--- src/rtl/dp_ram_init.sv ---
// True dual-port RAM with registered reads and a hardware clear sequence after reset.
// Port A wins write-write collisions; cross-port readers always see the pre-edge word.
module dp_ram_init #(
  parameter int                    DATA_WIDTH = 8,
  parameter int                    ADDR_WIDTH = 4,
  parameter int                    DEPTH      = 1 << ADDR_WIDTH,
  parameter int                    WRITE_MODE = 0,
  parameter logic [DATA_WIDTH-1:0] INIT_VALUE = '0
) (
  input  logic                  clk,
  input  logic                  rst_n,
  input  logic                  en_a,
  input  logic                  we_a,
  input  logic [ADDR_WIDTH-1:0] addr_a,
  input  logic [DATA_WIDTH-1:0] din_a,
  input  logic                  en_b,
  input  logic                  we_b,
  input  logic [ADDR_WIDTH-1:0] addr_b,
  input  logic [DATA_WIDTH-1:0] din_b,
  output logic [DATA_WIDTH-1:0] dout_a,
  output logic [DATA_WIDTH-1:0] dout_b,
  output logic                  valid_a,
  output logic                  valid_b,
  output logic                  ready,
  output logic                  collision
);

  typedef enum logic {S_INIT, S_RUN} state_t;

  localparam logic [ADDR_WIDTH-1:0] LAST_ADDR = ADDR_WIDTH'(DEPTH - 1);
  localparam logic [ADDR_WIDTH:0]   DEPTH_W   = (ADDR_WIDTH + 1)'(DEPTH);

  logic [DATA_WIDTH-1:0] mem [DEPTH];

  state_t                state;
  logic [ADDR_WIDTH-1:0] init_addr;
  logic                  in_a, in_b;
  logic                  wr_a, wr_b, wr_clash;
  logic [DATA_WIDTH-1:0] rd_a, rd_b;

  always_comb begin
    in_a     = ({1'b0, addr_a} < DEPTH_W);
    in_b     = ({1'b0, addr_b} < DEPTH_W);
    wr_a     = (state == S_RUN) && en_a && we_a;
    wr_b     = (state == S_RUN) && en_b && we_b;
    wr_clash = wr_a && wr_b && (addr_a == addr_b);
    rd_a     = in_a ? mem[addr_a] : '0;
    rd_b     = in_b ? mem[addr_b] : '0;
  end

  // Storage has no reset; the clear sequence overwrites every word instead.
  always_ff @(posedge clk) begin
    if (state == S_INIT) begin
      mem[init_addr] <= INIT_VALUE;
    end else begin
      if (wr_a && in_a)
        mem[addr_a] <= din_a;
      if (wr_b && in_b && !wr_clash)
        mem[addr_b] <= din_b;
    end
  end

  always_ff @(posedge clk or negedge rst_n) begin
    if (!rst_n) begin
      state     <= S_INIT;
      init_addr <= '0;
      ready     <= 1'b0;
      valid_a   <= 1'b0;
      valid_b   <= 1'b0;
      collision <= 1'b0;
      dout_a    <= '0;
      dout_b    <= '0;
    end else begin
      valid_a   <= 1'b0;
      valid_b   <= 1'b0;
      collision <= 1'b0;
      case (state)
        S_INIT: begin
          init_addr <= init_addr + 1'b1;
          if (init_addr == LAST_ADDR) begin
            state <= S_RUN;
            ready <= 1'b1;
          end
        end
        S_RUN: begin
          if (en_a) begin
            valid_a <= 1'b1;
            dout_a  <= (we_a && WRITE_MODE == 1) ? din_a : rd_a;
          end
          if (en_b) begin
            valid_b <= 1'b1;
            dout_b  <= (we_b && WRITE_MODE == 1) ? din_b : rd_b;
          end
          collision <= wr_clash;
        end
        default: state <= S_INIT;
      endcase
    end
  end

endmodule

--- config.mk ---
export PLATFORM = ihp-sg13g2
export DESIGN_NAME = dp_ram_init
export DESIGN_NICKNAME = d
export VERILOG_FILES = /design/src/rtl/dp_ram_init.sv
export SDC_FILE = /design/constraint.sdc
export NUM_CORES = 1
export LEC_CHECK = 0
export BUFFER_PORTS_ARGS = -buffer_cell sg13g2_buf_2
export CAP_MARGIN = 0
export CORE_MARGIN = 22
export CORE_UTILIZATION = 56
export DETAILED_ROUTE_END_ITERATION = 6
export PLACE_DENSITY = 0.79
export SKIP_LAST_GASP = 1
export SYNTH_ARGS = -nofsm -noshare
export SYNTH_HDL_FRONTEND = slang
export SYNTH_SLANG_ARGS = --single-unit
export TNS_END_PERCENT = 10
--- constraint.sdc ---
create_clock -name clk -period 1.2 [get_ports clk]
set_input_delay 0.06 -clock clk [delete_from_list [all_inputs] [get_ports clk]]
set_output_delay 0.06 -clock clk [all_outputs]
set_load 0.01 [all_outputs]
* Word-level counts from Yosys, hierarchy flattened
Memories as Yosys holds them, arrays and structs flattened. A register that Yosys moved wholly into a read port is not among the register bits.
Index checks and enable logic that the tools add are counted.
** Operators by class
- Add/sub/neg operators :: 1
- Equality and inequality tests :: 2
- Mux-type cells :: 17
- Bitwise logic cells :: 1
- Reductions and logical operators :: 14
** Operators with widths (count)
- 2-to-1 mux 1 bit :: 15
- 2-to-1 mux 8 bit :: 1
- OR reduction 8 bit :: 1
- logical AND 1 bit :: 7
- AND reduction 2 bit :: 3
- adder 4 x 1 -> 4 bit, second input constant :: 1
- equality test 4 bit :: 1
- equality test 4 bit, second input constant :: 1
- 2-to-1 mux 4 bit :: 1
- zero test 1 bit :: 3
- inverter 1 bit :: 1
** Storage, ports and cells
- Register bits after elaboration :: 9
- Bits in writable memories :: 128
- Input bits :: 30
- Output and inout bits :: 20
- Word-level logic and storage cells :: 42
- Memories kept :: 1
** Memory list
- mem :: depth 16, bits a word 8, rd ports 2, clocked after memory_dff 2, write ports 2, RTL line 33 : logic [DATA_WIDTH-1:0] mem [DEPTH];

* Logic depth before layout (Yosys ltp)
Gate-level depths: netlist (run 1).
- Depth after elaboration :: 9
- Mapped depth :: 10
- Gate-level depth less buffers :: 5

* Least setup slack after synthesis (run 1)
Ideal clock, no wire load.
- Path type :: reg2reg
- Start :: register state
- End :: memory mem[15][6]
- Library setup time :: 0.122 ns
- Arrival time :: 1.182 ns
- Required time :: 1.078 ns
- Path slack :: -0.104 ns
- Cell stages (with the launch flop) :: 9
- Buffers on the path :: 3
- Clock period less this slack :: 1.304 ns
- Cell sequence :: dfrbpq_1 > buf_2 > and3_1 > buf_2 > mux2_1 > nor2_1 > buf_1 > mux2_1 > mux2_1
** RTL lines
- start: declaration :: RTL line 35 : state_t state;
- start signal: assignment :: RTL line 65 : state <= S_INIT;
- start signal: assignment :: RTL line 81 : state <= S_RUN;
- start signal: assignment :: RTL line 96 : default: state <= S_INIT;
- end: declaration :: RTL line 33

==> results summary, run 1 <==
The remaining antenna violation count after routing came out at 0. The number of buffer and inverter stages on the critical path came out at 2. Registers take 7500 µm². The analysis attributes to cell leakage a power of 726 nW. The weighted congestion reported at the end of routability-driven placement is 0.541. The synthesized netlist occupies a cell area of 17300 µm².

The path type of the worst setup path is register to register. The fraction of final layout cells sized beyond drive strength 1 is 0.180. The library cell used most frequently in the layout, excluding fill and tap cells, is sg13g2_dfrbpq_1. The count of maximum capacitance violations is 0. The top cell types in the final layout, fill and taps aside, are sg13g2_dfrbpq_1 (152), sg13g2_tiehi (128), sg13g2_buf_1 (110), sg13g2_o21ai_1 (106), sg13g2_inv_1 (98). The worst hold path belongs to the class input pin to register. The routed design has 43500 µm of wire. The synthesized instance count is 942. The number of hold violations in the final report was 0. Once layout is complete, the utilization of the core stands at 0.718. The final net count came out at 1309. The worst vdd rail ir drop is 10.9 mV. 0 antenna diodes ended up in the layout. Setup repair after global routing could not meet its margin everywhere. The final critical-path required period is 1.29 ns. Dividing total power by cell area gives a power density of 738 nW/µm². The clock tree synthesis step divided the H-tree into 5 levels. The clock reaches the later pin of the worst-skew pair after 0.37 ns.

The clock-pin transition on the worst setup and hold timing paths came out at 0.03 ns. After detailed routing, the Metal3 layer carries 19000 µm of wire. The flow ran to the end, but the final reports show violations. The site row count came out at 46.

The required time at the endpoint of the critical path is 1.45 ns. The worst-margin pin slew is 0.289 ns. Once layout is done, the placed cells without fillers occupy 21900 µm². The highest achievable clock rate came out at 0.774 GHz. The Metal4 wire length is 3830 µm. The setup check on the worst reg-to-reg path leaves a slack of -0.09 ns. The proportion of netlist area held by the largest area contributor came out at 0.433. In the final layout, the multi-input gates occupy 8290 µm². The sequential share of the synthesized area came out at 0.433. After detailed routing, the number of remaining DRC violations is 0. The max-fanout violation count is 1. The synthesized netlist contains 32 unique library cells. The clock tree root buffer cell is sg13g2_buf_8.

STA classifies the critical path startpoint as a register. The wire length of the first global-routing pass is 64700 µm. The final route contains 8759 vias. The worst pin sits at a relative slew slack of 0.885. The final worst setup slack came out at -0.0922 ns. By instance count, the cell type seen most on the critical path is sg13g2_buf_8.

The clock sink count is 153. The number of synthesized register bits is 153. The pin count of the biggest net entering global routing came out at 17. The initial core utilization is 0.566. The final reports fail on max-fanout violations, negative setup slack. The cell family contributing the most delay on the critical path is simple AND/OR/NAND/NOR gates.

By area the synthesized netlist is led by sg13g2_dfrbpq_1 (43%), sg13g2_mux4_1 (14%), sg13g2_mux2_1 (10%), sg13g2_o21ai_1 (5.6%), sg13g2_a22oi_1 (5.5%). The via count of the first global-routing pass is 8468. Fill cells in the final layout number 1273. For this run, the leading register cell type out of synthesis is sg13g2_dfrbpq_1. The initial antenna violation count is 0. The length of routed wiring on Metal2 is 20500 µm. TritonCTS created 49 clock buffers. The worst setup path is captured at a register. The worst-path maximum fanout came out at 8. The part of the cycle the worst path needs is 1.08. On the final layout, the worst clock skew is 0.0118 ns. Walking the worst path, the cells encountered are nand3_1 > buf_8 > or4_1 > a21oi_2 > buf_8 > or2_1 > o21ai_1. Summing all placed instances gives a cell area of 19900 µm². The total grt overflow is 0. The relative area change from synthesis to final layout came out at 26.8%. For this floorplan the total number of well-tap instances is 0. The cell type contributing the most total cell area after synthesis is sg13g2_dfrbpq_1. The CTS tree is built. On the critical path, the stage with the largest delay is an instance of sg13g2_dfrbpq_2. The count of boundary I/O pins came out at 50.

During placement, the flow inserted port buffers numbering 49. After detailed routing, the average wire length per cell comes to 33.9 µm. For this run, the total global-route usage over all layers was measured as 0.120. The die outline width is 220 µm. The delay contributed by the slowest stage of the critical path came out at 0.20 ns. The count of endpoints failing setup in the final report is 120. The floorplan step set the die height to 220 µm. The number of warning messages in the yosys log came out at 1. The first routing iteration left 763 violations. The count of final max-slew check failures is 0. The placeable core area came out at 30500 µm². The average footprint of a synthesized cell came out at 18.4 µm². The worst endpoint data arrival time came out at 1.54 ns. The via-per-instance ratio is 6.82. The final HPWL from detailed placement is 33600 µm. The total iterations of the first detailed-routing run came out at 5.

The number of buffers on the longest clock path came out at 3. The die covers 48300 µm².
==> registers in the layout (all words and copies together) (netlist names) <==
name	cells
dout_a	8
valid_b	1
collision	1
valid_a	1
mem	128
state	1
ready	1
init_addr	4
dout_b	8
==> cell families after synthesis <==
logic type	synth area share
compound gates	0.147
buf+inv	0.0911
other cells	0.000419
mux	0.237
xor+xnor	0.00671
simple gates	0.0844
flops	0.433
==> routing by layer <==
layer   part of all wire  GRT usage  vias to the layer above
Metal1                 -          -                     4133
Metal3              0.44      0.189                      493
Metal5            0.0043          0                        -
Metal4             0.088     0.0115                       20
Metal2              0.47      0.293                     4113
==> final timing paths <==
path                                  startpoint               endpoint  depth (start not counted)
min in group asynchronous                  rst_n  dout_b[1]$_DFFE_PN0P_                          2
hold reg to reg            dout_a[7]$_DFFE_PN0P_  dout_a[7]$_DFFE_PN0P_                          2
setup reg to reg                 state$_DFF_PN0_    mem[4][4]$_DFFE_PP_                          7
hold / removal                              we_b    collision$_DFF_PN0_                          5
setup / recovery                 state$_DFF_PN0_    mem[4][4]$_DFFE_PP_                          7
max in group asynchronous                  rst_n  dout_a[6]$_DFFE_PN0P_                          3
==> area by class of cell <==
class                   instances  share of cell area
repair buffers                277               0.145
clock inverters                 7             0.00174
clock buffers                  50              0.0689
multi-input cells             579               0.378
tie cells                     128              0.0423
flip-flops and latches        153               0.342
inverters                      91              0.0226
==> what timing repair did <==
item / in CTS / in global routing
endpoints found under the setup margin: 124 / 134
hold endpoints to repair: 47 / 0
hold buffers: 17 / 0
setup buffers: 3 / 10
gates resized for setup: 19 / 18
pin swaps: 4 / 8
==> stage by stage <==
stage	hold WS, ns	total power, W	setup TNS [ns]	std cells	worst slack [ns]
floorplan	0.157	0.00960	-1.42	1069	-0.0431
global placement	0.270	0.0102	-2.22	1198	-0.0785
detailed placement	0.277	0.0103	-8.23	1198	-0.144
CTS	0.0228	0.0162	-5.72	1275	-0.0844
global route	0.0824	0.0166	-13.40	1285	-0.171
finish	0.104	0.0162	-6.39	1285	-0.0922
==> where the power goes <==
group | internal, W | total [W] | switching, W
registers | 0.00792 | 0.00837 | 0.000448
clock network | 0.00398 | 0.00579 | 0.00182
logic | 0.00113 | 0.00204 | 0.000907
total | 0.0130 | 0.0162 | 0.00317
==> synthesized netlist by cell type, types with 15 or more instances <==
master / count
sg13g2_a21o_1: 15
sg13g2_dfrbpq_1: 153
sg13g2_nor2_1: 37
sg13g2_mux4_1: 62
sg13g2_nand3_1: 16
sg13g2_mux2_1: 96
sg13g2_a21oi_1: 33
sg13g2_nand4_1: 17
sg13g2_o21ai_1: 106
sg13g2_buf_4: 21
sg13g2_buf_1: 73
sg13g2_buf_2: 22
sg13g2_nand2_1: 30
sg13g2_a22oi_1: 87
sg13g2_inv_1: 91
==> tightest hold or removal path, stage by stage <==
cell and delay (ns):
sg13g2_buf_2 0.06, sg13g2_and3_2 0.11, sg13g2_buf_1 0.08, sg13g2_buf_1 0.06, sg13g2_and3_1 0.07
Power figures use the tool's default switching activity.
==> run 2: changes to the inputs <==
--- a/config.mk
+++ b/config.mk
@@ -7,7 +7,6 @@
 export LEC_CHECK = 0
 export BUFFER_PORTS_ARGS = -buffer_cell sg13g2_buf_2
 export CAP_MARGIN = 0
-export CORE_MARGIN = 22
 export CORE_UTILIZATION = 56
 export DETAILED_ROUTE_END_ITERATION = 6
 export PLACE_DENSITY = 0.79
==> run 2 against run 1 <==
The run still ends with max-fanout violations, negative setup slack unresolved. Critical path depth grew 1. Clock power barely moved. Final cell count up 0.39%. Clock-buffer cell count is the same. Register-to-register slack worse by 0.04 ns. Non-clock buffer count increased by 5. Sequential share of layout area increased by 0.13 points. Combinational power is 2% higher. Power increased by 0.26%. Setup slack lost 0.036 ns. Flip-flop and latch count unchanged. Critical path type unchanged. Largest power group unchanged.
==> results summary, run 2 (synthesis gave the netlist of run 1 again) <==
The number of violations reported at the end of detailed-routing iteration 0 is 858 (+12%). The die outline width came out at 211 µm (-4.1%). The tightest min-delay check is of the input pin to register type. The insertion delay to the later sink of the worst-skew pair is 0.37 ns (about the same).

The placeable core area is 30500 µm² (-0.27%). The die area is 44400 µm² (-8.0%). The total iterations of the first detailed-routing run is 5 (unchanged).

The final critical-path required period came out at 1.33 ns (+0.0355 ns). The required time at the endpoint of the critical path was 1.46 ns (about the same). The via count of the first global-routing pass is 8674 (+2.4%).

The count of endpoints failing setup in the final report came out at 124 (+3.3%). The CTS tree is built. The count of maximum capacitance violations is 0 (unchanged). The count of boundary I/O pins was 50 (unchanged).

The register containing the most flip-flops in the final layout is mem. The relative area change from synthesis to final layout is 26.4%. The initial core utilization was 0.568 (+0.00155).

The relative slew slack came to 0.886 (+0.00125). The count of port buffers added during placement was 49 (unchanged). The reported leakage power came to 726 nW (about the same). The number of buffers on the longest clock path came out at 3 (unchanged). The total track usage is 0.130 (+0.00934). The worst endpoint data arrival time is 1.58 ns (+0.04 ns). The total design power was 0.0162 W (+0.26%). The final HPWL from detailed placement was 33700 µm (+0.25%). The worst setup path is captured at a register. The internal power came to 0.0130 W (about the same). The max-fanout violation count came out at 1 (unchanged). The final worst clock skew is 0.00632 ns (-0.00543 ns). The tree is rooted in a sg13g2_buf_8. The die extent in y came out at 211 µm (-4.1%). The critical path goes through and3_2 > buf_2 > buf_8 > or4_1 > a21oi_2 > buf_8 > mux2_1 > mux2_1.

The fraction of power consumed by combinational cells was 0.128 (+0.002). The clock-pin transition on the worst setup and hold timing paths was 0.03 ns (about the same). The delay contributed by the slowest stage of the critical path is 0.22 ns (+0.02 ns).

The sequential share of power was 0.515 (-0.002). The worst-path maximum fanout came out at 7 (-1). The highest achievable clock rate came out at 0.753 GHz (-2.7%).

The part of the cycle the worst path needs is 1.11 (+0.0296). The number of hold violations in the final report came out at 0 (unchanged). The worst setup path is launched from a register. The number of remaining DRC errors was 0 (unchanged). The final net count came out at 1314 (+0.38%). The pin count of the biggest net entering global routing is 17 (unchanged). Broken down by cell family, the worst path's largest delay share belongs to simple AND/OR/NAND/NOR gates.

The detail-routed net length per standard cell is 33.6 µm (-0.76%). In the layout the commonest cells are sg13g2_dfrbpq_1 (152), sg13g2_tiehi (128), sg13g2_buf_1 (118), sg13g2_o21ai_1 (106), sg13g2_inv_1 (98). The run finished, with violations left. The initial antenna violation count is 0 (unchanged). The power per cell area was 743 nW/µm² (+0.63%). The net switching share of the total power is 0.197 (+0.00139). The number of buffer and inverter stages on the critical path came out at 3 (+1). Setup repair after global routing could not meet its margin everywhere.

The critical path in this run is classified as register to register. The count of final max-slew check failures came out at 0 (unchanged). The total cell area at the placement stage is 19900 µm² (about the same). The wire length of the first global-routing pass is 64900 µm (+0.19%).

The final worst setup slack came out at -0.128 ns (-0.0355 ns). The number of buffers created by CTS came out at 49 (unchanged). The checks that failed: max-fanout violations, negative setup slack. The fraction of final layout cells sized beyond drive strength 1 came to 0.178 (-0.00225).

The wire length reported by the detailed router was 43400 µm (-0.37%). The remaining antenna violation count after routing came out at 0 (unchanged). The number of levels the H-tree was split into came out at 5 (unchanged). The flip-flop count of the largest register after layout came out at 128 (unchanged). The portion of total power attributed to the clock network is 0.357 (about the same). The cell area after layout is 21900 µm² (-0.37%). The placement-stage worst setup slack is -0.145 ns (-0.000836 ns). Among all stages on the critical path, the largest delay is contributed by sg13g2_or4_1. The worst-margin pin slew was 0.286 ns (-0.00312 ns). In the final layout, the registers with the most flip-flops are mem (128), dout_a (8), dout_b (8). The number of diodes added for antenna fixing came out at 0 (unchanged).

The weighted congestion reported at the end of routability-driven placement is 0.573 (+5.8%). The total number of tap cells was 0 (unchanged). The via-per-instance ratio came to 6.81 (-0.16%). The overall via count from detail_route is 8779 (+0.23%). The total grt overflow was 0 (unchanged). The site row count came out at 46 (unchanged). The clock sink count was 153 (unchanged).

The worst vdd rail ir drop came to 7.61 mV (-30%). The net switching power figure came out at 0.00320 W (+0.97%). The library cell used most frequently in the layout, excluding fill and tap cells, is sg13g2_dfrbpq_1.

The aggregate negative setup slack came out at -6.22 ns (+0.166 ns).
## run 2: cell count changes in the layout (fill, tap and decap cells not counted), moves of 2 or more
cell,before,now
sg13g2_buf_1,110,118
sg13g2_buf_8,71,68
sg13g2_or2_1,9,12
sg13g2_or2_2,3,0
sg13g2_and2_1,7,9
sg13g2_and2_2,6,4
sg13g2_buf_16,19,17
sg13g2_buf_2,94,96
sg13g2_buf_4,16,18
sg13g2_dlygate4sd3_1,17,15
## run 2: per-stage QoR
stage / hold WS [ns] / instances / utilization
after floorplan: 0.157 / 1069 / -
after global placement: 0.271 / 1207 / 0.653
after detailed placement: 0.275 / 1207 / 0.653
after CTS: 0.0216 / 1287 / 0.715
after global routing: 0.0383 / 1290 / 0.718
final: 0.0226 / 1290 / 0.718
## run 2: area by class of cell
class	count	area, µm²
Clock buffer	50	1510
Clock inverter	7	38.1
Fill cell	1243	8600
Inverter	91	495
Multi-Input combinational cell	579	8300
Sequential cell	153	7500
Tie cell	128	929
Timing Repair Buffer	282	3100
## run 2: final timing paths
| path | startpoint | end | slack, ns | depth (start not counted) |
|---|---|---|---|---|
| setup / recovery | state$_DFF_PN0_ | mem[4][2]$_DFFE_PP_ | -0.13 | 8 |
| hold / removal | en_b | valid_b$_DFF_PN0_ | 0.02 | 3 |
| setup reg to reg | state$_DFF_PN0_ | mem[4][2]$_DFFE_PP_ | -0.13 | 8 |
| hold reg to reg | dout_a[3]$_DFFE_PN0P_ | dout_a[3]$_DFFE_PN0P_ | 0.28 | 2 |
| max in group asynchronous | rst_n | dout_b[4]$_DFFE_PN0P_ | 0.56 | 3 |
| min in group asynchronous | rst_n | dout_a[4]$_DFFE_PN0P_ | 0.35 | 2 |
## run 2: power groups by stage
stage	clock (W)	sequential, W	combinational, W
final	0.00579	0.00837	0.00208
after global placement	0	0.00837	0.00190
after CTS	0.00578	0.00835	0.00203
after floorplan	0	0.00821	0.00139
after global routing	0.00600	0.00842	0.00222
after detailed placement	0	0.00840	0.00197
## run 2: what timing repair did
| item | CTS | global route |
|---|---|---|
| pin swaps | 0 | 12 |
| hold buffers | 15 | 0 |
| setup buffers | 8 | 6 |
| endpoints found under the hold margin | 46 | 0 |
| setup endpoints to repair | 125 | 128 |
| resized for setup | 14 | 18 |
| gates cloned | 0 | 0 |
## run 2: worst min-delay path: stages
cell            delay (ns)
sg13g2_buf_2          0.06
sg13g2_nand2_1        0.12
sg13g2_inv_1          0.10
## run 2: metal layers
metal	part of all wire	track usage	routed length, µm
Metal5	0.0016	0	68
Metal4	0.081	0.00769	3520
Metal3	0.43	0.199	18800
Metal2	0.48	0.326	21000
==> run 3: changes to the inputs <==
--- a/config.mk
+++ b/config.mk
@@ -7,9 +7,9 @@
 export LEC_CHECK = 0
 export BUFFER_PORTS_ARGS = -buffer_cell sg13g2_buf_2
 export CAP_MARGIN = 0
-export CORE_UTILIZATION = 56
+export CORE_UTILIZATION = 62
 export DETAILED_ROUTE_END_ITERATION = 6
-export PLACE_DENSITY = 0.79
+export PLACE_DENSITY = 0.83
 export SKIP_LAST_GASP = 1
 export SYNTH_ARGS = -nofsm -noshare
 export SYNTH_HDL_FRONTEND = slang
==> constraint.sdc (replaced) <==
create_clock -name clk -period 1.45 [get_ports clk]
set_input_delay 0.0725 -clock clk [delete_from_list [all_inputs] [get_ports clk]]
set_output_delay 0.0725 -clock clk [all_outputs]
set_load 0.01 [all_outputs]
==> run 3 against run 2 <==
The flow finishes with violations (max-fanout violations). Sequential share of layout area rose by 2.0 points. Die area is 8.1% lower. Critical path type unchanged. Non-clock buffer count fell by 78. Global-route usage increased by 1.3 points. First-iteration DRC count decreased by 4.8%.
==> results summary, run 3 (synthesis gave the netlist of run 1 again) <==
The flow ran to the end, but the final reports show violations. The checks that failed: max-fanout violations. The site row count came to 43 (-6.5%).

The count of final max-slew check failures is 0 (unchanged). The count of port buffers added during placement was 49 (unchanged). The number of instances in the placed design was 1143 (-5.3%).

The area used by sequential logic in the layout is 7500 µm² (about the same). By startpoint and endpoint, the worst setup path is classified as register to register. The number of violations reported at the end of detailed-routing iteration 0 came to 817 (-4.8%). The count of endpoints failing setup in the final report is 0 (-100%). The total number of tap cells came out at 0 (unchanged). The total design power is 0.0134 W (-18%). The number of hold violations in the final report was 0 (unchanged). The fraction of final layout cells sized beyond drive strength 1 is 0.133 (-0.0446). The number of diodes added for antenna fixing is 0 (unchanged). The pin count of the biggest net entering global routing came out at 17 (unchanged). The final critical-path required period is 1.45 ns (+0.121 ns). The tree is rooted in a sg13g2_buf_8. The required time at the endpoint of the critical path came to 1.70 ns (+0.24 ns). The number of levels the H-tree was split into came out at 5 (unchanged). The final standard cell utilization of the core came to 0.763 (+0.0449). The initial antenna violation count is 0 (unchanged).

The final worst clock skew came to 0.0259 ns (+0.0195 ns). The worst vdd rail ir drop came out at 7.42 mV (-2.5%). The path depth of the worst reg2reg path is 7 (-1). The relative area change from synthesis to final layout came out at 19.3%. The area used by multi-input combinational logic came to 8230 µm² (-0.79%). The via-per-instance ratio is 7.23 (+6.2%). The total track usage came to 0.142 (+0.0128). The final HPWL from detailed placement is 32400 µm (-4.0%). Leaving out fill and tap cells, the most frequent cell in the layout is sg13g2_dfrbpq_1. The die extent in y came to 202 µm (-4.1%). The total grt overflow is 0 (unchanged). The max-fanout violation count is 1 (unchanged).

The via count of the first global-routing pass is 8420 (-2.9%). The worst hold path cell count is 4 (+1). The part of the cycle the worst path needs is 0.999 (-0.107).

The worst-margin pin slew came out at 0.368 ns (+0.0822 ns). The cell area after layout came out at 20600 µm² (-5.6%). The final standard cell count with taps included and fillers excluded came out at 1211 (-6.1%). The type of element launching the critical path is a register. The final net count is 1236 (-5.9%). The number of inserted filler cells in the final layout came to 1038 (-16%).

The largest registers in the layout are mem (128), dout_a (8), dout_b (8). The count of maximum capacitance violations is 0 (unchanged). The number of remaining DRC errors came out at 0 (unchanged). In the layout the commonest cells are sg13g2_dfrbpq_1 (153), sg13g2_tiehi (128), sg13g2_o21ai_1 (106), sg13g2_inv_1 (98), sg13g2_mux2_1 (96).

The total iterations of the first detailed-routing run came out at 5 (unchanged). The relative slew slack came out at 0.853 (-0.0328). The highest achievable clock rate is 0.690 GHz (-8.4%).

The number of post-CTS setup repair buffers came out at 0 (-8). The register with the most flip-flops in the final layout is mem. The number of buffers created by CTS is 49 (unchanged). The type of element capturing the critical path is a register. TritonCTS built the clock tree. The flip-flop count of the largest register after layout is 128 (unchanged). The remaining antenna violation count after routing is 0 (unchanged). The insertion delay to the later sink of the worst-skew pair came out at 0.39 ns (+0.02 ns). The worst endpoint data arrival time came to 1.70 ns (+0.12 ns).

Setup repair after global routing could not meet its margin everywhere. The total cell area at the placement stage was 18900 µm² (-5.0%). The number of buffers on the longest clock path is 3 (unchanged). The clock sink count came out at 153 (unchanged).

The wire length of the first global-routing pass came out at 65500 µm (+0.93%). The worst-path maximum fanout came out at 8 (+1). The initial core utilization is 0.639 (+0.0711). The die area came out at 40800 µm² (-8.1%). The detail-routed net length per standard cell came to 36.0 µm (+6.9%). The clock-pin transition on the worst setup and hold timing paths is 0.03 ns (about the same). The hold slack came to 0.0154 ns (-0.00718 ns). The weighted congestion reported at the end of routability-driven placement is 0.522 (-8.8%). The reported leakage power is 568 nW (-22%). The tightest min-delay check is of the input pin to register type.

The power per cell area came to 649 nW/µm² (-13%). The placeable core area is 27100 µm² (-11%). The die outline width came out at 202 µm (-4.1%). The overall via count from detail_route is 8750 (-0.33%). The wire length reported by the detailed router is 43500 µm (+0.35%). The count of boundary I/O pins came out at 50 (unchanged).
run 3: cell count changes in the layout (fill, tap and decap cells not counted), moves of 10 or more:
| cell | change |
|---|---|
| sg13g2_buf_4 | -10 |
| sg13g2_buf_2 | -17 |
| sg13g2_buf_1 | -23 |
| sg13g2_buf_8 | -25 |
run 3: per-layer routing:
| layer | up-vias | routed length [µm] | global-route usage |
|---|---|---|---|
| Metal2 | 4063 | 19400 | 0.353 |
| Metal1 | 3977 | - | - |
| Metal4 | 26 | 4740 | 0.0121 |
| Metal3 | 684 | 19300 | 0.220 |
| Metal5 | - | 119 | 0 |
run 3: power breakdown:
part | total [W] | switching, W | internal (W)
Combinational | 0.00164 | 0.000764 | 0.000871
Sequential | 0.00694 | 0.000389 | 0.00655
Clock | 0.00482 | 0.00153 | 0.00329
Total | 0.0134 | 0.00268 | 0.0107
run 3: final cells by class:
type                       instances  area share
sequential                       153       0.363
timing repair buffer             204      0.0946
inverter                          91      0.0240
clock buffer                      49      0.0728
clock inverter                     7     0.00185
tie                              128      0.0450
multi-input combinational        579       0.399
run 3: worst max-delay path, cell delays in order, from the launching register on:
cell             delay [ns]
sg13g2_dfrbpq_1        0.25
sg13g2_and3_2          0.22
sg13g2_buf_8           0.11
sg13g2_buf_1           0.11
sg13g2_a21oi_1         0.13
sg13g2_buf_1           0.25
sg13g2_a22oi_1         0.17
sg13g2_o21ai_1         0.09
run 3: timing repair:
action	4_1_cts	5_1_grt
endpoints found under the hold margin	28	0
gates resized for setup	1	7
hold buffers	12	0
endpoints found under the setup margin	1	49
pin swaps	0	1
run 3: path summary, 6_finish.rpt:
check | from | to | slack, ns
min reg2reg | ready$_DFFE_PN0P_ | ready$_DFFE_PN0P_ | 0.29
max | state$_DFF_PN0_ | mem[11][1]$_DFFE_PP_ | 0.0009
min in group asynchronous | rst_n | dout_a[3]$_DFFE_PN0P_ | 0.36
min | din_a[3] | mem[9][3]$_DFFE_PP_ | 0.02
max reg2reg | state$_DFF_PN0_ | mem[11][1]$_DFFE_PP_ | 0.0009
max in group asynchronous | rst_n | dout_b[6]$_DFFE_PN0P_ | 0.72
run 3: per-stage QoR:
step / worst slack, ns / setup TNS, ns
6_report: 0.000935 / 0
5_1_grt: -0.0324 / -0.0872
4_1_cts: 0.00244 / 0
3_5_place_dp: 0.0370 / 0
3_3_place_gp: 0.0627 / 0
2_1_floorplan: 0.146 / 0
